This design was run with modified .lib files in place of the original ASAP7 PDK's. Gate delays, capacitances and power were changed (see the excerpt below), so these are not the results of the original ASAP7. The PDK's .lef, .gds and wire RC files are unchanged.

`config.mk`:
```
export PLATFORM = asap7
export DESIGN_NAME = timer_preempcao_param
export DESIGN_NICKNAME = d
export VERILOG_FILES = /design/src/rtl/timer_preempcao_param.sv
export SDC_FILE = /design/constraint.sdc
export NUM_CORES = 1
export LEC_CHECK = 0
export ABC_CLOCK_PERIOD_IN_PS = 860
export BUFFER_PORTS_ARGS = -buffer_cell BUFx2_ASAP7_75t_R
export CAP_MARGIN = 30
export CORE_MARGIN = 1.2
export CORE_UTILIZATION = 48
export CORNER = TC
export CTS_CLUSTER_DIAMETER = 25
export DETAILED_ROUTE_END_ITERATION = 6
export PLACE_DENSITY_LB_ADDON = 0.12
export SYNTH_ARGS = -nofsm -noshare
export SYNTH_HDL_FRONTEND = slang
export SYNTH_SLANG_ARGS = --single-unit
export TC_NLDM_LIB_FILES = /design/modified/asap7sc7p5t_AO_RVT_TT_nldm_211120.lib /design/modified/asap7sc7p5t_INVBUF_RVT_TT_nldm_220122.lib /design/modified/asap7sc7p5t_OA_RVT_TT_nldm_211120.lib /design/modified/asap7sc7p5t_SIMPLE_RVT_TT_nldm_211120.lib /design/modified/asap7sc7p5t_SEQ_RVT_TT_nldm_220123.lib
```
`constraint.sdc`:
```
# times in ps, capacitances in fF
create_clock -name clock_auto -period 860 [get_ports clock_auto]
set_input_delay 172 -clock clock_auto [delete_from_list [all_inputs] [get_ports clock_auto]]
set_output_delay 172 -clock clock_auto [all_outputs]
set_load 1 [all_outputs]
```
`src/rtl/timer_preempcao_param.sv`:
```
// Preemptive-scheduling timer: counts user-space cycles and requests a
// scheduler interrupt when the programmable quantum expires.
module timer_preempcao_param #(
  parameter int unsigned DATA_WIDTH      = 32,
  parameter int unsigned CNT_WIDTH       = 16,
  parameter int unsigned QUANTUM_DEFAULT = 80,
  parameter int unsigned KERNEL_LIMIT    = 3000,
  parameter int unsigned NPREEMP_WIDTH   = 8
) (
  input  logic                     clock_auto,
  input  logic                     reset_n,
  input  logic [DATA_WIDTH-1:0]    prog,
  input  logic [DATA_WIDTH-1:0]    preempcao,
  input  logic [DATA_WIDTH-1:0]    pcAtual,
  input  logic                     quantum_load,
  input  logic [CNT_WIDTH-1:0]     quantum_valor,
  input  logic                     irq_ack,
  output logic                     timer,
  output logic                     expirado,
  output logic [CNT_WIDTH-1:0]     contagem,
  output logic [NPREEMP_WIDTH-1:0] num_preempcoes
);

  typedef enum logic [1:0] {
    OCIOSO    = 2'd0,
    CONTANDO  = 2'd1,
    PENDENTE  = 2'd2,
    DESARMADO = 2'd3
  } state_e;

  state_e                   state_q, state_d;
  logic [CNT_WIDTH-1:0]     contagem_q, contagem_d;
  logic [CNT_WIDTH-1:0]     quantum_q, quantum_d;
  logic                     timer_q, timer_d;
  logic                     expirado_q, expirado_d;
  logic [NPREEMP_WIDTH-1:0] npre_q, npre_d;

  logic                     ativo;
  logic                     kernel;
  logic                     modo_valido;
  logic                     modo_periodico;
  logic [CNT_WIDTH-1:0]     quantum_novo;

  // Qualifiers derived from the current inputs.
  always_comb begin
    kernel         = pcAtual < DATA_WIDTH'(KERNEL_LIMIT);
    modo_periodico = preempcao == DATA_WIDTH'(2);
    modo_valido    = (preempcao == DATA_WIDTH'(1)) || modo_periodico;
    ativo          = (prog != '0) && modo_valido && !kernel;
    quantum_novo   = (quantum_valor == '0) ? CNT_WIDTH'(1) : quantum_valor;
  end

  // Next-state and output logic, priority: inactive, quantum load, ack, count.
  always_comb begin
    state_d    = state_q;
    contagem_d = contagem_q;
    timer_d    = timer_q;
    expirado_d = 1'b0;
    npre_d     = npre_q;
    quantum_d  = quantum_load ? quantum_novo : quantum_q;

    if (!ativo) begin
      contagem_d = '0;
      if ((state_q == PENDENTE) && !kernel) begin
        // Request survives a dropped program/mode until acknowledged.
        if (irq_ack) begin
          timer_d = 1'b0;
          state_d = OCIOSO;
        end
      end else begin
        timer_d = 1'b0;
        state_d = OCIOSO;
      end
    end else if (quantum_load && (state_q == CONTANDO)) begin
      // Restart with the new quantum; any same-cycle expiry is dropped.
      contagem_d = '0;
    end else begin
      case (state_q)
        OCIOSO: begin
          state_d    = CONTANDO;
          contagem_d = '0;
        end
        CONTANDO: begin
          if (contagem_q == (quantum_q - CNT_WIDTH'(1))) begin
            timer_d    = 1'b1;
            expirado_d = 1'b1;
            contagem_d = '0;
            state_d    = PENDENTE;
            if (npre_q != '1) begin
              npre_d = npre_q + NPREEMP_WIDTH'(1);
            end
          end else begin
            contagem_d = contagem_q + CNT_WIDTH'(1);
          end
        end
        PENDENTE: begin
          if (irq_ack) begin
            timer_d    = 1'b0;
            contagem_d = '0;
            state_d    = modo_periodico ? CONTANDO : DESARMADO;
          end
        end
        DESARMADO: begin
          timer_d = 1'b0;
        end
        default: begin
          state_d = OCIOSO;
        end
      endcase
    end
  end

  // State and output registers.
  always_ff @(posedge clock_auto or negedge reset_n) begin
    if (!reset_n) begin
      state_q    <= OCIOSO;
      contagem_q <= '0;
      quantum_q  <= CNT_WIDTH'(QUANTUM_DEFAULT);
      timer_q    <= 1'b0;
      expirado_q <= 1'b0;
      npre_q     <= '0;
    end else begin
      state_q    <= state_d;
      contagem_q <= contagem_d;
      quantum_q  <= quantum_d;
      timer_q    <= timer_d;
      expirado_q <= expirado_d;
      npre_q     <= npre_d;
    end
  end

  assign timer          = timer_q;
  assign expirado       = expirado_q;
  assign contagem       = contagem_q;
  assign num_preempcoes = npre_q;

endmodule

```
`asap7_excerpts/config.mk`:
```
# From asap7/config.mk (excerpt)
# A value set with ?= is a default, which the design's own settings replace.
export DONT_USE_CELLS          = *x1p*_ASAP7* *xp*_ASAP7*
export DONT_USE_CELLS          += SDF* ICG*
export PLACE_DENSITY ?= 0.60
export MIN_ROUTING_LAYER       ?= M2
export MIN_CLK_ROUTING_LAYER   ?= M4
export MAX_ROUTING_LAYER       ?= M7
```
`asap7_excerpts/tech.lef`:
```
# From asap7/lef/asap7_tech_1x_201209.lef (excerpt)
LAYER M1
  TYPE ROUTING ;
  DIRECTION VERTICAL ;
  PITCH 0.036 ;
  WIDTH 0.018 ;
END M1
LAYER M2
  TYPE ROUTING ;
  DIRECTION HORIZONTAL ;
  WIDTH 0.018 ;
  PITCH 0.045 0.036 ;
END M2
LAYER M3
  TYPE ROUTING ;
  DIRECTION VERTICAL ;
  PITCH 0.036 ;
  WIDTH 0.018 ;
END M3
LAYER M4
  TYPE ROUTING ;
  DIRECTION HORIZONTAL ;
  PITCH 0.048 ;
  WIDTH 0.024 ;
END M4
LAYER M5
  TYPE ROUTING ;
  DIRECTION VERTICAL ;
  PITCH 0.048 ;
  WIDTH 0.024 ;
END M5
LAYER M6
  TYPE ROUTING ;
  DIRECTION HORIZONTAL ;
  PITCH 0.064 ;
  WIDTH 0.032 ;
END M6
LAYER M7
  TYPE ROUTING ;
  DIRECTION VERTICAL ;
  PITCH 0.064 ;
  WIDTH 0.032 ;
  TYPE ROUTING ;
  DIRECTION VERTICAL ;
END M7
# From asap7/lef/asap7sc7p5t_28_R_1x_220121a.lef (excerpt)
SITE asap7sc7p5t
  CLASS CORE ;
  SIZE 0.054 BY 0.270 ;
END asap7sc7p5t
```
`asap7_excerpts/setRC.tcl`:
```
# From asap7/setRC.tcl (excerpt)
# kohm/um and fF/um, for estimates until the routed wires are extracted.
set_layer_rc -layer M2 -resistance 4.62311E-02 -capacitance 1.84542E-01
set_layer_rc -layer M3 -resistance 3.63251E-02 -capacitance 1.53955E-01
set_layer_rc -layer M4 -resistance 2.03083E-02 -capacitance 1.89434E-01
set_layer_rc -layer M5 -resistance 1.93005E-02 -capacitance 1.71593E-01
set_layer_rc -layer M6 -resistance 1.18619E-02 -capacitance 1.76146E-01
set_layer_rc -layer M7 -resistance 1.25311E-02 -capacitance 1.47030E-01
set_wire_rc -signal -resistance 3.23151E-02 -capacitance 1.73323E-01
set_wire_rc -clock -resistance 5.13971E-02 -capacitance 1.44549E-01
```
`asap7_excerpts/modified/cells.lib`:
```
/* Modified .lib (not the original ASAP7 values) */
/* Excerpt of the modified library that the flow read. Cells: for some kinds of gate, the type with
   the most instances after synthesis (run 1). It also covers part of the worst setup path after
   synthesis (run 1). Some of that path's arcs have their delay table, with only the index points
   near the path's slews and loads. The other tables are samples, cut to their first index points.
   Units and nominal conditions, the same in each file, are given once. Other cells, attributes and
   tables are omitted. */
/* /design/modified/asap7sc7p5t_AO_RVT_TT_nldm_211120.lib (modified) */
library (asap7sc7p5t_AO_RVT_TT_nldm_211120) {
  delay_model : table_lookup;
  capacitive_load_unit (1,ff);
  leakage_power_unit : "1pW";
  time_unit : "1ps";
  voltage_unit : "1V";
  nom_voltage : 0.7;
  lu_table_template (delay_template_7x7_x1) {
    variable_1 : input_net_transition;
    variable_2 : total_output_net_capacitance;
  }
  cell (AO21x1_ASAP7_75t_R) {
    area : 0.08748;
    leakage_power () {
      value : 215.973;
    }
    pin (Y) {
      direction : output;
      function : "(A1 * A2) + (B)";
      max_capacitance : 46.08;
      timing () {
        related_pin : "A1";
        timing_sense : positive_unate;
        timing_type : combinational;
        cell_fall (delay_template_7x7_x1) {
          index_1 ("10, 20, 40");
          index_2 ("0.72, 1.44");
          values ( \
            "16.0881, 18.3998", \
            "18.5647, 20.8675", \
            "22.7389, 25.1201" \
          );
        }
      }
    }
    pin (A1) {
      direction : input;
      capacitance : 0.644989;
      rise_capacitance : 0.644989;
      fall_capacitance : 0.635076;
    }
    pin (A2) {
      direction : input;
      capacitance : 0.661223;
      rise_capacitance : 0.661223;
      fall_capacitance : 0.660748;
    }
    pin (B) {
      direction : input;
      capacitance : 0.662055;
      rise_capacitance : 0.654832;
      fall_capacitance : 0.662055;
    }
  }
}
/* /design/modified/asap7sc7p5t_INVBUF_RVT_TT_nldm_220122.lib (modified) */
library (asap7sc7p5t_INVBUF_RVT_TT_nldm_211120) {
  lu_table_template (delay_template_7x7_x1) {
    variable_1 : input_net_transition;
    variable_2 : total_output_net_capacitance;
  }
  cell (BUFx2_ASAP7_75t_R) {
    area : 0.0729;
    leakage_power () {
      value : 246.931;
    }
    pin (Y) {
      direction : output;
      function : "A";
      max_capacitance : 92.16;
    }
    pin (A) {
      direction : input;
      capacitance : 0.780047;
      rise_capacitance : 0.780047;
      fall_capacitance : 0.779976;
    }
  }
  cell (BUFx3_ASAP7_75t_R) {
    area : 0.08748;
    pin (Y) {
      direction : output;
      function : "A";
      max_capacitance : 92.16;
      timing () {
        related_pin : "A";
        timing_sense : positive_unate;
        timing_type : combinational;
        cell_fall (delay_template_7x7_x1) {
          index_1 ("5, 10, 20, 40, 80");
          index_2 ("2.88, 5.76, 11.52");
          values ( \
            "24.5267, 29.413, 38.058", \
            "26.7363, 31.6207, 40.2951", \
            "31.5073, 36.3646, 44.8189", \
            "39.7249, 44.7433, 53.4499", \
            "51.0999, 56.411, 65.4155" \
          );
        }
      }
    }
    pin (A) {
      direction : input;
      capacitance : 0.919201;
      rise_capacitance : 0.919201;
      fall_capacitance : 0.919166;
    }
  }
  cell (INVx1_ASAP7_75t_R) {
    area : 0.04374;
    leakage_power () {
      value : 77.7614;
    }
    pin (Y) {
      direction : output;
      function : "!A";
      max_capacitance : 46.08;
      timing () {
        related_pin : "A";
        timing_sense : negative_unate;
        timing_type : combinational;
        cell_rise (delay_template_7x7_x1) {
          index_1 ("5, 10");
          index_2 ("0.72, 1.44, 2.88");
          values ( \
            "9.39372, 13.3841, 21.1827", \
            "11.8311, 15.7976, 23.5455" \
          );
        }
      }
    }
    pin (A) {
      direction : input;
      capacitance : 0.892696;
      rise_capacitance : 0.892696;
      fall_capacitance : 0.892292;
    }
  }
}
/* /design/modified/asap7sc7p5t_OA_RVT_TT_nldm_211120.lib (modified) */
library (asap7sc7p5t_OA_RVT_TT_nldm_211120) {
  lu_table_template (delay_template_7x7_x1) {
    variable_1 : input_net_transition;
    variable_2 : total_output_net_capacitance;
  }
  cell (OA211x2_ASAP7_75t_R) {
    area : 0.11664;
    leakage_power () {
      value : 155.277;
    }
    pin (Y) {
      direction : output;
      function : "(A1 * B * C) + (A2 * B * C)";
      max_capacitance : 92.16;
    }
    pin (A1) {
      direction : input;
      capacitance : 0.624758;
      rise_capacitance : 0.618397;
      fall_capacitance : 0.624758;
    }
    pin (A2) {
      direction : input;
      capacitance : 0.661642;
      rise_capacitance : 0.661313;
      fall_capacitance : 0.661642;
    }
    pin (B) {
      direction : input;
      capacitance : 0.504079;
      rise_capacitance : 0.504079;
      fall_capacitance : 0.496063;
    }
    pin (C) {
      direction : input;
      capacitance : 0.517701;
      rise_capacitance : 0.517701;
      fall_capacitance : 0.506696;
    }
  }
  cell (OAI21x1_ASAP7_75t_R) {
    area : 0.11664;
    pin (Y) {
      direction : output;
      function : "(!A1 * !A2) + (!B)";
      max_capacitance : 46.08;
      timing () {
        related_pin : "A2";
        timing_sense : negative_unate;
        timing_type : combinational;
        cell_rise (delay_template_7x7_x1) {
          index_1 ("20, 40");
          index_2 ("0.72, 1.44");
          values ( \
            "13.8751, 16.8645", \
            "17.4155, 20.9837" \
          );
        }
      }
    }
    pin (A1) {
      direction : input;
      capacitance : 1.42387;
      rise_capacitance : 1.42387;
      fall_capacitance : 1.40422;
    }
    pin (A2) {
      direction : input;
      capacitance : 1.2192;
      rise_capacitance : 1.2192;
      fall_capacitance : 1.2191;
    }
    pin (B) {
      direction : input;
      capacitance : 1.60088;
      rise_capacitance : 1.59814;
      fall_capacitance : 1.60088;
    }
  }
}
/* /design/modified/asap7sc7p5t_SIMPLE_RVT_TT_nldm_211120.lib (modified) */
library (asap7sc7p5t_SIMPLE_RVT_TT_nldm_211120) {
  lu_table_template (delay_template_7x7_x1) {
    variable_1 : input_net_transition;
    variable_2 : total_output_net_capacitance;
  }
  power_lut_template (power_template_7x7_x1) {
    variable_1 : input_transition_time;
    variable_2 : total_output_net_capacitance;
  }
  cell (AND2x2_ASAP7_75t_R) {
    area : 0.08748;
    leakage_power () {
      value : 154.28;
    }
    pin (Y) {
      direction : output;
      function : "(A * B)";
      max_capacitance : 92.16;
      timing () {
        related_pin : "A";
        timing_sense : positive_unate;
        timing_type : combinational;
        cell_rise (delay_template_7x7_x1) {
          index_1 ("5, 10");
          index_2 ("1.44, 2.88");
          values ( \
            "14.7162, 17.4298", \
            "15.6335, 18.339" \
          );
        }
      }
    }
    pin (A) {
      direction : input;
      capacitance : 0.550992;
      rise_capacitance : 0.550992;
      fall_capacitance : 0.535917;
    }
    pin (B) {
      direction : input;
      capacitance : 0.600007;
      rise_capacitance : 0.599668;
      fall_capacitance : 0.600007;
    }
  }
  cell (NAND2x1_ASAP7_75t_R) {
    area : 0.08748;
    leakage_power () {
      value : 120.431;
    }
    pin (Y) {
      direction : output;
      function : "(!A) + (!B)";
      max_capacitance : 46.08;
      timing () {
        related_pin : "A";
        timing_sense : negative_unate;
        timing_type : combinational;
        cell_rise (delay_template_7x7_x1) {
          index_1 ("5, 10");
          index_2 ("0.72, 1.44, 2.88");
          values ( \
            "8.40545, 10.8065, 15.4895", \
            "9.79493, 12.2747, 16.9421" \
          );
        }
      }
    }
    pin (A) {
      direction : input;
      capacitance : 1.47537;
      rise_capacitance : 1.47537;
      fall_capacitance : 1.42142;
    }
    pin (B) {
      direction : input;
      capacitance : 1.47559;
      rise_capacitance : 1.47338;
      fall_capacitance : 1.47559;
    }
  }
  cell (NOR2x1_ASAP7_75t_R) {
    area : 0.08748;
    leakage_power () {
      value : 134.583;
    }
    pin (Y) {
      direction : output;
      function : "(!A * !B)";
      max_capacitance : 46.08;
      internal_power () {
        related_pin : "B";
        rise_power (power_template_7x7_x1) {
          index_1 ("5, 10");
          index_2 ("0.72, 1.44, 2.88");
          values ( \
            "0.218958, 0.223249, 0.226332", \
            "0.212016, 0.218619, 0.220451" \
          );
        }
      }
    }
    pin (A) {
      direction : input;
      capacitance : 1.38188;
      rise_capacitance : 1.32997;
      fall_capacitance : 1.38188;
    }
    pin (B) {
      direction : input;
      capacitance : 1.40371;
      rise_capacitance : 1.40371;
      fall_capacitance : 1.4003;
    }
  }
  cell (NOR3x1_ASAP7_75t_R) {
    area : 0.16038;
    pin (Y) {
      direction : output;
      function : "(!A * !B * !C)";
      max_capacitance : 46.08;
      timing () {
        related_pin : "C";
        timing_sense : negative_unate;
        timing_type : combinational;
        cell_rise (delay_template_7x7_x1) {
          index_1 ("5, 10, 20");
          index_2 ("1.44, 2.88, 5.76");
          values ( \
            "20.5899, 28.4849, 44.136", \
            "22.6302, 30.5415, 46.2245", \
            "25.9553, 33.899, 49.6284" \
          );
        }
      }
    }
    pin (A) {
      direction : input;
      capacitance : 1.81586;
      rise_capacitance : 1.81586;
      fall_capacitance : 1.81161;
    }
    pin (B) {
      direction : input;
      capacitance : 1.76393;
      rise_capacitance : 1.69322;
      fall_capacitance : 1.76393;
    }
    pin (C) {
      direction : input;
      capacitance : 1.70458;
      rise_capacitance : 1.6264;
      fall_capacitance : 1.70458;
    }
  }
  cell (OR4x1_ASAP7_75t_R) {
    area : 0.10206;
    leakage_power () {
      value : 93.2682;
    }
    pin (Y) {
      direction : output;
      function : "(A) + (B) + (C) + (D)";
      max_capacitance : 46.08;
      timing () {
        related_pin : "D";
        timing_sense : positive_unate;
        timing_type : combinational;
        cell_fall (delay_template_7x7_x1) {
          index_1 ("5, 10");
          index_2 ("0.72, 1.44");
          values ( \
            "27.1388, 30.1512", \
            "27.8866, 30.8897" \
          );
        }
      }
      internal_power () {
        related_pin : "D";
        rise_power (power_template_7x7_x1) {
          index_1 ("5, 10");
          index_2 ("0.72, 1.44");
          values ( \
            "0.0846518, 0.0881346", \
            "0.081946, 0.0852625" \
          );
        }
      }
    }
    pin (A) {
      direction : input;
      capacitance : 0.85253;
      rise_capacitance : 0.85253;
      fall_capacitance : 0.847272;
    }
    pin (B) {
      direction : input;
      capacitance : 0.789153;
      rise_capacitance : 0.773736;
      fall_capacitance : 0.789153;
    }
    pin (C) {
      direction : input;
      capacitance : 0.783321;
      rise_capacitance : 0.767951;
      fall_capacitance : 0.783321;
    }
    pin (D) {
      direction : input;
      capacitance : 0.811142;
      rise_capacitance : 0.793353;
      fall_capacitance : 0.811142;
    }
  }
  cell (OR5x1_ASAP7_75t_R) {
    area : 0.11664;
    pin (Y) {
      direction : output;
      function : "(A) + (B) + (C) + (D) + (E)";
      max_capacitance : 46.08;
      timing () {
        related_pin : "E";
        timing_sense : positive_unate;
        timing_type : combinational;
        cell_fall (delay_template_7x7_x1) {
          index_1 ("10, 20");
          index_2 ("1.44, 2.88");
          values ( \
            "37.7777, 43.1693", \
            "39.1763, 44.5634" \
          );
        }
      }
    }
    pin (A) {
      direction : input;
      capacitance : 0.738825;
      rise_capacitance : 0.738825;
      fall_capacitance : 0.736875;
    }
    pin (B) {
      direction : input;
      capacitance : 0.671624;
      rise_capacitance : 0.655163;
      fall_capacitance : 0.671624;
    }
    pin (C) {
      direction : input;
      capacitance : 0.669249;
      rise_capacitance : 0.652316;
      fall_capacitance : 0.669249;
    }
    pin (D) {
      direction : input;
      capacitance : 0.670149;
      rise_capacitance : 0.653569;
      fall_capacitance : 0.670149;
    }
    pin (E) {
      direction : input;
      capacitance : 0.7235;
      rise_capacitance : 0.705718;
      fall_capacitance : 0.7235;
    }
  }
  cell (TIEHIx1_ASAP7_75t_R) {
    area : 0.04374;
    leakage_power () {
      value : 1.35909;
    }
    pin (H) {
      direction : output;
      function : "1";
    }
  }
  cell (XOR2x2_ASAP7_75t_R) {
    area : 0.16038;
    leakage_power () {
      value : 205.794;
    }
    pin (Y) {
      direction : output;
      function : "(A * !B) + (!A * B)";
      max_capacitance : 92.16;
      timing () {
        related_pin : "A";
        timing_sense : positive_unate;
        timing_type : combinational;
        when : "!B";
        cell_rise (delay_template_7x7_x1) {
          index_1 ("5, 10, 20");
          index_2 ("1.44, 2.88, 5.76");
          values ( \
            "29.3406, 34.3166, 42.8447", \
            "30.8771, 35.8497, 44.3777", \
            "33.7261, 38.6755, 47.1738" \
          );
        }
      }
    }
    pin (A) {
      direction : input;
      capacitance : 1.01292;
      rise_capacitance : 0.923062;
      fall_capacitance : 1.01292;
    }
    pin (B) {
      direction : input;
      capacitance : 1.06923;
      rise_capacitance : 1.06923;
      fall_capacitance : 1.06077;
    }
  }
}
/* /design/modified/asap7sc7p5t_SEQ_RVT_TT_nldm_220123.lib (modified) */
library (asap7sc7p5t_SEQ_RVT_TT_nldm_220123) {
  lu_table_template (delay_template_7x7) {
    variable_1 : input_net_transition;
    variable_2 : total_output_net_capacitance;
  }
  power_lut_template (passive_power_template_7x1) {
    variable_1 : input_transition_time;
  }
  cell (DFFASRHQNx1_ASAP7_75t_R) {
    area : 0.37908;
    leakage_power () {
      value : 380.893;
    }
    pin (QN) {
      direction : output;
      function : "IQN";
      max_capacitance : 46.08;
      timing () {
        related_pin : "CLK";
        timing_sense : non_unate;
        timing_type : rising_edge;
        cell_rise (delay_template_7x7) {
          index_1 ("5, 10, 20");
          index_2 ("0.72, 1.44");
          values ( \
            "68.2104, 75.1086", \
            "70.5042, 77.4001", \
            "74.9669, 81.8858" \
          );
        }
      }
    }
    pin (CLK) {
      direction : input;
      capacitance : 0.578624;
      rise_capacitance : 0.578624;
      fall_capacitance : 0.57637;
      internal_power () {
        when : "(!D * !RESETN * !SETN * !QN)";
        rise_power (passive_power_template_7x1) {
          index_1 ("5, 10, 20");
          values ( \
            "0.216281, 0.213927, 0.209975" \
          );
        }
      }
    }
    pin (D) {
      direction : input;
      capacitance : 0.702099;
      rise_capacitance : 0.702099;
      fall_capacitance : 0.698444;
    }
    pin (RESETN) {
      direction : input;
      capacitance : 0.924737;
      rise_capacitance : 0.924737;
      fall_capacitance : 0.921655;
    }
    pin (SETN) {
      direction : input;
      capacitance : 1.34931;
      rise_capacitance : 1.34655;
      fall_capacitance : 1.34931;
    }
    ff (IQN,IQNN) {
      clear : "!SETN";
      clocked_on : "CLK";
      next_state : "!D";
      preset : "!RESETN";
    }
  }
}
```
(results with the modified .lib)
* Word-level counts from Yosys, hierarchy flattened
Index checks and enable logic that the tools add are counted.
Operators by class: reductions and logical operators 13, multiplexer cells 24, order comparisons 1, $add $sub $neg 3, bitwise operators 1, equality and inequality tests 15
Operators by type and width (number):
- $mux 16 | 5
- $pmux 16 s3 | 1
- $eq 32x1->1 const B | 1
- $eq 32x2->1 const B | 1
- $lt 32x12->1 const B | 1
- $reduce_bool 32->1 | 1
- $add 16x1->16 const B | 1
- $eq 16x16->1 | 1
- $logic_not 16->1 | 1
- $sub 16x1->16 const B | 1
- $mux 2 | 7
- $reduce_and 5->1 | 2
- $mux 1 | 9
- $add 8x1->8 const B | 1
- $ne 4x1->1 const B | 2
- $ne 8x8->1 const B | 1
- $ne 3x3->1 const B | 2
- $pmux 2 s3 | 1
- $ne 5x1->1 const B | 1
- $eq 2x2->1 const B | 2
- $logic_and 1x1->1 | 4
- $ne 4x3->1 const B | 1
- $ne 3x2->1 const B | 1
- $pmux 1 s3 | 1
- 8 further kinds | 8
Storage, ports and cells: flip-flop bits (word level) 44, logic and storage cells 63

* Logic depth before layout (Yosys ltp)
Gate-level depths: netlist (run 1).
word-level depth 6, mapped depth 9, gate-level depth less buffers 7

* Least setup slack after synthesis (run 1)
No wires, ideal clock.
kind input-to-reg, start in pcAtual[31], end reg contagem_q[12] (netlist: contagem[12]), stages 9, data arrival time 432.8 ps, path buffers 2, setup slack 400.4 ps, required time 833.1 ps, cells stage by stage OR4x1 -> OR5x1 -> NOR3x1 -> AOI211x1 -> BUFx3 -> AO21x1 -> BUFx3 -> OAI21x1 -> OA211x2
Between the ends: longest elaborated chain between the ends 5, elaborated cells on any way between the ends 7, those cells by class order compare (1); eq/ne (2); mux (1); reduce/logical (3)
RTL lines:
- start: declaration | line 14 | input logic [DATA_WIDTH-1:0] pcAtual,
- $lt 32x12->1 * | line 46 | kernel = pcAtual < DATA_WIDTH'(KERNEL_LIMIT);
- $logic_not 1->1 * | line 49 | ativo = (prog != '0) && modo_valido && !kernel;
- $logic_and 1x1->1 * | line 49
- $ne 5x1->1 (no source line) / $ne 4x3->1 (equally long branches)
- $reduce_and 2->1 (no source line)
- end signal: assignment | line 124 | contagem_q <= contagem_d;
- end: declaration | line 32 | logic [CNT_WIDTH-1:0] contagem_q, contagem_d;
Mark *: on every way between the ends. The rest lies on a longest branch, timed or not. A chain may end at the register's enable or synchronous reset.

* Worst setup path after layout (run 1)
start reg contagem_q[0] (netlist: contagem[0]), end out contagem[0]
RTL lines:
- end: declaration | line 20 | output logic [CNT_WIDTH-1:0] contagem,
No word-level cell between the ends.

* Cells and area after synthesis (run 1), for the excerpt's cell types
Cells by type:
- DFFASRHQNx1 | number 44, area 16.680 um^2
- INVx1 | number 38, area 1.662 um^2
- NOR2x1 | number 31, area 2.712 um^2
- AO21x1 | number 25, area 2.187 um^2
- OR4x1 | number 24, area 2.449 um^2
- AND2x2 | number 15, area 1.312 um^2
- XOR2x2 | number 13, area 2.085 um^2
- OA211x2 | number 7, area 0.816 um^2
- OR5x1 | number 7, area 0.816 um^2
- NAND2x1 | number 7, area 0.612 um^2
- OAI21x1 | number 6, area 0.700 um^2
- BUFx2 | number 4, area 0.292 um^2
- BUFx3 | number 3, area 0.262 um^2
- NOR3x1 | number 2, area 0.321 um^2
- TIEHIx1 | number 1, area 0.044 um^2
- other types (24) | number 98, area 12.699 um^2
- all cells | number 325, area 45.650 um^2

* Worst setup path after synthesis (run 1), arc by arc
No wires, ideal clock.
Start of the path: kind input-to-reg, arrival at the input port 172.0 ps
Arc by arc:
- OR4x1 | pins D->Y, transitions fall->fall, input slew 0.0 ps, fanout 1, load 0.72 fF, arc delay 26.4 ps, arrival at the output 198.4 ps
- OR5x1 | pins E->Y, transitions fall->fall, input slew 10.4 ps, fanout 1, load 1.70 fF, arc delay 38.8 ps, arrival at the output 237.2 ps
- NOR3x1 | pins C->Y, transitions fall->rise, input slew 17.4 ps, fanout 2, load 1.69 fF, arc delay 26.5 ps, arrival at the output 263.7 ps
- AOI211x1 | pins A2->Y, transitions rise->fall, input slew 32.0 ps, fanout 2, load 1.95 fF, arc delay 23.3 ps, arrival at the output 287.1 ps
- BUFx3 | pins A->Y, transitions fall->fall, input slew 29.5 ps, fanout 10, load 9.65 fF, arc delay 46.1 ps, arrival at the output 333.2 ps
- AO21x1 | pins A1->Y, transitions fall->fall, input slew 34.1 ps, fanout 1, load 0.92 fF, arc delay 22.2 ps, arrival at the output 355.4 ps
- BUFx3 | pins A->Y, transitions fall->fall, input slew 8.9 ps, fanout 9, load 8.18 fF, arc delay 34.8 ps, arrival at the output 390.1 ps
- OAI21x1 | pins A2->Y, transitions fall->rise, input slew 29.5 ps, fanout 1, load 0.50 fF, arc delay 14.6 ps, arrival at the output 404.7 ps
- OA211x2 | pins B->Y, transitions rise->rise, input slew 20.7 ps, fanout 1, load 0.70 fF, arc delay 28.0 ps, arrival at the output 432.8 ps
At the end point: data arrival time 432.8 ps, required time 833.1 ps, setup slack 400.4 ps

(results with the modified .lib)
==> impl_metrics.ini, run 1 <==
[outcome]
status = completed

[logic_synthesis]
synth_seq_area_share_pct = 36.5
netlist_instances = 325
synth_comb_area_leader = simple AND/OR/NAND/NOR gates
syn_area_um2 = 45.7
synth_cell_type_count = 39
synth-seq-cells = 44
synth_compound_area_share_pct = 15.2
synthAdderAreaFrac_pct = 0
synth_warnings = 1
avgSynthCellArea_um2 = 0.140
synth_xor_area_share_pct = 10.9
synth_simple_gate_area_share_pct = 31.3

[floorplanning]
rows = 35
start_util_pct = 50.0
core_um2 = 91.3
die-width_um = 12.2
chipHeight_um = 12.2
io_pins = 142
die_area_um2 = 148

[power]
p_per_area_nw_per_um2 = 1530
vdd_ir_drop_max_mv = 0.595
seq_power_share_pct = 41.8
leakage_nw = 60.4
switching_share_pct = 45.7
clkPwrFrac_pct = 32.1
pwr-share-comb_pct = 26.0
p_switching_w = 0.0000415
intPower_w = 0.0000493

[timing]
slew_violations = 0
slew_headroom_pct = 23.5
tns_ps = 0
worstMarginPinSlew_ps = 245
rsz0062_at_grt = no
fmax_mhz = 2090
min_period_ps = 478
setup_violations = 0
period_share_pct = 55.5
final-hold-violation-count = 0
skew_ps = 9.26
layout_setup_ws_ps = 382

[clock_network]
cts.clk_slew.worst_paths_ps = 61
cts_tree = built
root_buffer = BUFx2
h-tree-depth = 2
cts_buffers = 5
cts_resized = 0
cts_sinks = 44
hold_buffers = 0
insertion_delay_ps = 84
cts_setup_buffers = 0
cts.path.max_buffers = 2

[place]
place_ws_ps = 353
gp_congestion = 0.571
dp.final_hpwl_um = 920
port_buffers = 138

[hold_path]
hp-start = timer$_DFFE_PN0P_
hold_path.class = flip-flop to flip-flop

[job]
cap_violations = 0

[worst_setup_path]
worstSetupStartpoint = contagem[0]$_DFFE_PN0P_
worstPathArrival_ps = 306
end_kind = output port
startpoint_type = flip-flop
reg2reg_from = contagem[10]$_DFFE_PN0P_
path_max_fanout = 6
crit_type = flip-flop to output port
cp.required_ps = 688

[final_layout]
mostFrequentLayoutCells = BUFx2 (144), DFFASRHQNx1 (44), TIEHIx1 (44)
final_util_pct = 64.8
diodes = 0
area_growth_pct = 29.7
layout-drive-gt1-share_pct = 42.7
mostFrequentLayoutCell = BUFx2
fin_nets = 621

[detailed_routing]
vias = 3803
ant_nets = 0
dr.first_iter.drc_count = 111
drc = 0
drt_wl_total_mm = 1.09
via_per_inst = 6.60
firstDrtPassIters = 4
wl_per_cell_um = 1.89

[global_routing]
grt_pass1_vias = 3969
grt_pass1_wl_mm = 1.78
track_usage_pct = 9.02
grt_remaining_overflow = 0
grt_start_max_net_pins = 34
==> metal layers <==
metal  global-route usage (%)  routed length (µm)  part of all wire [%]  vias to the layer above
M1                          -                   -                     -                     1469
M2                       18.1                 343                    31                     1942
M3                       16.9                 494                    45                      309
M4                       4.68                 155                    14                       83
M5                       4.99                  98                   9.0                        0
M6                          0                   0                     0                        0
M7                          0                   0                     0                        -
==> through the flow <==
step / total power, W / hold slack [ps] / area [µm²] / std cells
final: 0.0000909 / 75.2 / 59.2 / 576
after global routing: 0.0000950 / 80.4 / 59.2 / 576
after CTS: 0.0000917 / 75.5 / 59.2 / 576
after detailed placement: 0.0000628 / 79.6 / 58.6 / 568
after global placement: 0.0000624 / 78.9 / 58.6 / 568
after floorplan: 0.0000531 / 76.0 / 47.5 / 368
==> final timing paths <==
kind | end | slack (ps) | cells after the start
max | contagem[0] | 382 | 2
min | timer$_DFFE_PN0P_ | 75 | 1
max reg2reg | contagem[12]$_DFFE_PN0P_ | 423 | 7
min reg2reg | timer$_DFFE_PN0P_ | 75 | 1
max in group asynchronous | quantum_q[4]$_DFFE_PN1P_ | 590 | 2
min in group asynchronous | quantum_q[9]$_DFFE_PN0P_ | 92 | 1
==> final cells by class <==
type	instances	area (µm²)
tie cells	44	1.92
flip-flops and latches	44	16.7
multi-input cells	233	26.2
clock inverters	2	0.131
inverters	38	1.66
fillers	535	32.1
repair buffers	139	10.1
well taps	70	2.04
clock buffers	6	0.437
==> power groups by stage <==
| stage | clock (W) | combinational (W) | sequential, W |
|---|---|---|---|
| finish | 0.0000292 | 0.0000237 | 0.0000380 |
| detailed placement | 0 | 0.0000236 | 0.0000393 |
| global placement | 0 | 0.0000232 | 0.0000393 |
| floorplan | 0 | 0.0000144 | 0.0000388 |
| global route | 0.0000317 | 0.0000250 | 0.0000382 |
| CTS | 0.0000300 | 0.0000236 | 0.0000380 |
==> cell usage after synthesis <==
| master | count | area, µm² |
|---|---|---|
| BUFx2 | 4 | 0.292 |
| OA21x2 | 3 | 0.306 |
| AND2x2 | 15 | 1.31 |
| NOR3x1 | 2 | 0.321 |
| OR4x1 | 24 | 2.45 |
| NOR2x1 | 31 | 2.71 |
| OA222x2 | 1 | 0.175 |
| AOI22x1 | 1 | 0.146 |
| OR2x2 | 7 | 0.612 |
| BUFx12f | 2 | 0.525 |
| NAND3x1 | 2 | 0.321 |
| AOI221x1 | 1 | 0.204 |
| OR5x1 | 7 | 0.816 |
| AO21x1 | 25 | 2.19 |
| OAI22x1 | 1 | 0.146 |
| INVx1 | 38 | 1.66 |
| OAI21x1 | 6 | 0.700 |
| XNOR2x1 | 10 | 1.75 |
| AO32x1 | 1 | 0.117 |
| XOR2x2 | 13 | 2.08 |
| AOI21x1 | 4 | 0.467 |
| AOI211x1 | 2 | 0.350 |
| AND5x2 | 1 | 0.292 |
| AND3x2 | 1 | 0.102 |
| AND3x1 | 13 | 1.14 |
| AND4x1 | 4 | 0.408 |
| NAND2x1 | 7 | 0.612 |
| OR4x2 | 1 | 0.117 |
| AND5x1 | 7 | 0.816 |
| OA211x2 | 7 | 0.816 |
| BUFx3 | 3 | 0.262 |
| OR3x1 | 10 | 0.875 |
| AND3x4 | 1 | 0.204 |
| AO31x2 | 2 | 0.467 |
| AND4x2 | 10 | 1.17 |
| XNOR2x2 | 7 | 1.12 |
| DFFASRHQNx1 | 44 | 16.7 |
| TIEHIx1 | 1 | 0.0437 |
| AO221x1 | 6 | 0.875 |
==> critical path, stage by stage (launching register included) <==
cell and delay (ps):
DFFASRHQNx1 127, INVx1 54, BUFx2 41
==> state kept, by name, indices dropped and copies added (netlist names) <==
register and cells:
quantum_q 16, timer 1, expirado 1, contagem 16, num_preempcoes 8, state_q 2
==> kinds of logic (layout without fill, tap and decap cells) <==
logic type                after synthesis  count (layout)
AOI/OAI and AO/OA                      60              60
xor gates and xnor gates               30              30
buffers and inverters                  47             185
DFF                                    44              44
other                                   1              44
and+or+nand+nor                       143             143
Note: power is estimated with default switching activity, not from simulation.
==> run 2: changes to the inputs <==
--- a/config.mk
+++ b/config.mk
@@ -5,7 +5,7 @@
 export SDC_FILE = /design/constraint.sdc
 export NUM_CORES = 1
 export LEC_CHECK = 0
-export ABC_CLOCK_PERIOD_IN_PS = 860
+export ABC_CLOCK_PERIOD_IN_PS = 490
 export BUFFER_PORTS_ARGS = -buffer_cell BUFx2_ASAP7_75t_R
 export CAP_MARGIN = 30
 export CORE_MARGIN = 1.2
==> constraint.sdc (replaced) <==
# times in ps, capacitances in fF
create_clock -name clock_auto -period 490 [get_ports clock_auto]
set_input_delay 98 -clock clock_auto [delete_from_list [all_inputs] [get_ports clock_auto]]
set_output_delay 98 -clock clock_auto [all_outputs]
set_load 1 [all_outputs]
(results with the modified .lib)
==> run 2 against run 1 <==
Compared with the run above: non-clock buffer count increased by 3; sequential share of layout area decreased by 0.18 points; register-to-register slack got worse by 360 ps; combinational power increased by 77%; sequential cell count unchanged; clock-buffer cell count increased by 1; worst setup slack got worse by 320 ps; clock power increased by 85%; die area unchanged; global-route usage decreased by 0.23 points; routed wire length decreased by 1.5%; total power increased by 79%; critical path type is now flip-flop to flip-flop; largest cell class unchanged; highest routed layer unchanged.
==> impl_metrics.ini, run 2 (same netlist as run 1, synthesis figures left out) <==
[outcome]
status = completed

[detailed_routing]
dr.first_iter.drc_count = 77
via_per_inst = 6.56
ant_nets = 0
vias = 3796
wl_per_cell_um = 1.86
drt_wl_total_mm = 1.08
firstDrtPassIters = 4
drc = 0

[hold_path]
whs_path_depth = 2
hold_path.class = input pin to flip-flop
hp-start = quantum_valor[8]
min_to = quantum_q[8]$_DFFE_PN0P_

[worst_setup_path]
crit_type = flip-flop to flip-flop
path_max_fanout = 13
reg2regPathDepth = 7
worstPathArrival_ps = 483
end_kind = flip-flop
reg2reg_from = quantum_q[0]$_DFFE_PN0P_
startpoint_type = flip-flop
cp.required_ps = 549
r2r_end = num_preempcoes[3]$_DFFE_PN0P_
r2r_slack_ps = 66

[place]
dp.final_hpwl_um = 905
port_buffers = 138
gp_congestion = 0.570

[timing]
setup_violations = 0
final-hold-violation-count = 0
slew_violations = 0
worstMarginPinSlew_ps = 212
skew_ps = 11.4
tns_ps = 0
slew_headroom_pct = 33.6
period_share_pct = 86.5
worst_hold_slack_ps = 13.6
fmax_mhz = 2360
min_period_ps = 424
rsz0062_at_grt = no

[clock_network]
cts_buffers = 5
cts_sinks = 44
cts_tree = built
cts_resized = 0
root_buffer = BUFx2
hold_buffers = 0
h-tree-depth = 2
cts_setup_buffers = 0
cts.path.max_buffers = 2
cts.clk_slew.worst_paths_ps = 64
insertion_delay_ps = 84

[job]
cap_violations = 0

[final_layout]
layout-drive-gt1-share_pct = 43.0
fin_nets = 624
diodes = 0
mostFrequentLayoutCell = BUFx2
fill_cells = 507
area_growth_pct = 30.5
mostFrequentLayoutCells = BUFx2 (144), DFFASRHQNx1 (44), TIEHIx1 (44)

[floorplanning]
start_util_pct = 50.0
io_pins = 142
die-width_um = 12.2
die_area_um2 = 148
core_um2 = 91.3
chipHeight_um = 12.2
rows = 35

[power]
vdd_ir_drop_max_mv = 1.29
p_per_area_nw_per_um2 = 2720
leakage_nw = 61.5

[global_routing]
track_usage_pct = 8.78
grt_pass1_wl_mm = 1.74
grt_pass1_vias = 3870
grt_remaining_overflow = 0
grt_start_max_net_pins = 33
==> run 2: changes by cell type in the layout (fill, tap and decap cells not counted) <==
cell	change
BUFx3	+3
BUFx8	+1
INVx2	-1
==> run 2: power by group <==
group	internal [W]	switching [W]
clock network	0.0000123	0.0000417
logic	0.0000177	0.0000243
registers	0.0000602	0.00000612
==> run 2: cell type report <==
cell class	instances	area, µm²	area share (%)
Clock buffer	7	0.612	1.03
Sequential cell	44	16.7	28.0
Inverter	38	1.66	2.79
Clock inverter	1	0.0729	0.122
Multi-Input combinational cell	233	26.2	43.9
Timing Repair Buffer	142	10.4	17.5
Tap cell	70	2.04	3.43
Tie cell	44	1.92	3.23
==> run 2: worst max-delay path by stage <==
stage / depth (start not counted) / to / startpoint / slack [ps]
detailed placement: 8 / num_preempcoes[3]$_DFFE_PN0P_ / preempcao[1] / 59
finish: 7 / num_preempcoes[3]$_DFFE_PN0P_ / quantum_q[0]$_DFFE_PN0P_ / 66
floorplan: 8 / num_preempcoes[3]$_DFFE_PN0P_ / quantum_q[7]$_DFFE_PN0P_ / 92
global route: 7 / num_preempcoes[3]$_DFFE_PN0P_ / quantum_q[0]$_DFFE_PN0P_ / 53
CTS: 7 / num_preempcoes[5]$_DFFE_PN0P_ / quantum_q[0]$_DFFE_PN0P_ / 64
global placement: 8 / num_preempcoes[3]$_DFFE_PN0P_ / preempcao[1] / 59
==> run 2: per-layer routing <==
layer  vias to the layer above  track usage, %  wire, µm
M4                          85            4.65       150
M7                           -               0         0
M3                         268            15.9       471
M6                           0               0         0
M1                        1475               -         -
M5                           0            5.10        99
M2                        1968            18.0       354
==> run 2: per-stage QoR <==
stage	cell area (µm²)	utilization, %	total power [W]	instances	setup WS, ps
detailed placement	58.9	64.5	0.000110	571	59.3
floorplan	47.5	-	0.0000932	368	92.1
finish	59.6	65.2	0.000162	579	66.0
global route	59.6	65.2	0.000169	579	53.3
CTS	59.6	65.2	0.000163	579	64.2
global placement	58.9	64.5	0.000110	571	58.8
==> run 2: critical path, cell delays in order, from the launching register on <==
cell and delay [ps]:
DFFASRHQNx1 124, AND4x2 58, AND4x2 33, XNOR2x2 47, AOI221x1 24, AND5x2 46
AND4x2 33, XNOR2x1 28
==> run 3: changes to the inputs <==
--- a/config.mk
+++ b/config.mk
@@ -5,7 +5,7 @@
 export SDC_FILE = /design/constraint.sdc
 export NUM_CORES = 1
 export LEC_CHECK = 0
-export ABC_CLOCK_PERIOD_IN_PS = 490
+export ABC_CLOCK_PERIOD_IN_PS = 486
 export BUFFER_PORTS_ARGS = -buffer_cell BUFx2_ASAP7_75t_R
 export CAP_MARGIN = 30
 export CORE_MARGIN = 1.2
@@ -14,6 +14,7 @@
 export CTS_CLUSTER_DIAMETER = 25
 export DETAILED_ROUTE_END_ITERATION = 6
 export PLACE_DENSITY_LB_ADDON = 0.12
+export RECOVER_POWER = 50
 export SYNTH_ARGS = -nofsm -noshare
 export SYNTH_HDL_FRONTEND = slang
 export SYNTH_SLANG_ARGS = --single-unit
==> constraint.sdc (replaced) <==
# times in ps, capacitances in fF
create_clock -name clock_auto -period 486 [get_ports clock_auto]
set_input_delay 97.2 -clock clock_auto [delete_from_list [all_inputs] [get_ports clock_auto]]
set_output_delay 97.2 -clock clock_auto [all_outputs]
set_load 1 [all_outputs]
(results with the modified .lib)
==> run 3 against run 2 <==
Compared with the run above: register-to-register slack got worse by 2 ps; non-clock buffer count increased by 1; first-iteration DRC count rose by 48%; routed wire length up 1.4%; worst setup slack got worse by 2.4 ps; sequential cell count did not move; clock-buffer cell count decreased by 1.
==> impl_metrics.ini, run 3 (same netlist as run 1, synthesis figures left out) <==
[clock_network]
insertion_delay_ps = 84
cts.clk_slew.worst_paths_ps = 67
cts.path.max_buffers = 2
cts_buffers = 5
cts_setup_buffers = 0
h-tree-depth = 2
cts_resized = 0
cts_tree = built
root_buffer = BUFx2
hold_buffers = 0
cts_sinks = 44

[timing]
period_share_pct = 86.9
worstMarginPinSlew_ps = 226
skew_ps = 10.2
slew_violations = 0
rsz0062_at_grt = no
tns_ps = 0
setup_violations = 0
slew_headroom_pct = 29.4
fmax_mhz = 2370
final-hold-violation-count = 0
layout_setup_ws_ps = 63.6
min_period_ps = 422

[place]
gp_congestion = 0.568
place_ws_ps = 54.6
dp.final_hpwl_um = 921
port_buffers = 138

[floorplanning]
start_util_pct = 50.0
die-width_um = 12.2
chipHeight_um = 12.2
io_pins = 142
rows = 35
die_area_um2 = 148
core_um2 = 91.3

[worst_setup_path]
reg2reg_from = contagem[8]$_DFFE_PN0P_
crit_type = flip-flop to flip-flop
end_kind = flip-flop
startpoint_type = flip-flop
cp.buffers_inverters = 0
crit_family = flip-flops
crit_chain = XOR2x2 -> NOR2x1 -> OAI21x1 -> AOI221x1 -> NAND3x1 -> AO21x1 -> OA211x2
max_stage_delay_ps = 130
r2r_slack_ps = 64
reg2regPathDepth = 7
path_max_fanout = 12
slowest_stage = DFFASRHQNx1
r2r_end = contagem[12]$_DFFE_PN0P_
cp.required_ps = 549
worstPathArrival_ps = 485

[global_routing]
track_usage_pct = 8.95
grt_start_max_net_pins = 33
grt_pass1_vias = 3909
grt_pass1_wl_mm = 1.77
grt_remaining_overflow = 0

[power]
leakage_nw = 61.5
p_per_area_nw_per_um2 = 2750
vdd_ir_drop_max_mv = 1.59

[final_layout]
diodes = 0
mostFrequentLayoutCells = BUFx2 (145), DFFASRHQNx1 (44), TIEHIx1 (44)
layout-drive-gt1-share_pct = 43.1
area_growth_pct = 30.6
fill_cells = 547
mostFrequentLayoutCell = BUFx2
multi_input_area_um2 = 26.2
ff_latch_area_um2 = 16.7
final_util_pct = 65.3
fin_nets = 625

[outcome]
status = completed

[job]
cap_violations = 0

[hold_path]
whs_path_depth = 2
hp-start = quantum_valor[8]
min_to = quantum_q[8]$_DFFE_PN0P_
hold_path.class = input pin to flip-flop

[detailed_routing]
via_per_inst = 6.68
wl_per_cell_um = 1.88
ant_nets = 0
firstDrtPassIters = 4
drt_wl_total_mm = 1.09
vias = 3876
drc = 0
dr.first_iter.drc_count = 114
==> run 3: worst max path at each step <==
stage                                         end  slack (ps)  depth (start not counted)                      from
finish                   contagem[12]$_DFFE_PN0P_          64                          7   contagem[8]$_DFFE_PN0P_
global route             contagem[12]$_DFFE_PN0P_          52                          7   contagem[8]$_DFFE_PN0P_
CTS                      contagem[12]$_DFFE_PN0P_          66                          7   contagem[8]$_DFFE_PN0P_
detailed placement  num_preempcoes[3]$_DFFE_PN0P_          55                          8              preempcao[1]
global placement    num_preempcoes[3]$_DFFE_PN0P_          56                          8              preempcao[1]
floorplan           num_preempcoes[3]$_DFFE_PN0P_          88                          8  quantum_q[7]$_DFFE_PN0P_
==> run 3: routing by layer <==
layer / up-vias / global-route usage [%] / routed length (µm)
M1: 1477 / - / -
M2: 1999 / 18.1 / 353
M3: 316 / 16.8 / 488
M4: 84 / 4.79 / 153
M5: 0 / 4.74 / 94
M6: 0 / 0 / 0
M7: - / 0 / 0
==> run 3: per-stage QoR <==
stage          hold WS [ps]  instance area, µm²  std cells  power (W)
2_1_floorplan          61.7                47.5        368  0.0000940
5_1_grt                11.8                59.6        580   0.000170
3_5_place_dp           79.3                59.0        572   0.000112
6_report               15.0                59.6        580   0.000164
3_3_place_gp           79.1                59.0        572   0.000111
4_1_cts                14.8                59.6        580   0.000164
==> run 3: cell type report <==
type	count	share of cell area, %
Multi-Input combinational cell	233	43.9
Sequential cell	44	28.0
Timing Repair Buffer	143	17.6
Tap cell	70	3.42
Tie cell	44	3.23
Inverter	38	2.79
Clock buffer	6	0.905
Clock inverter	2	0.196
==> run 3: report_power, final <==
part | switching, W | internal, W | leakage (nW)
logic | 0.0000250 | 0.0000180 | 50.9
registers | 0.00000589 | 0.0000607 | 9.39
clock network | 0.0000426 | 0.0000115 | 1.20
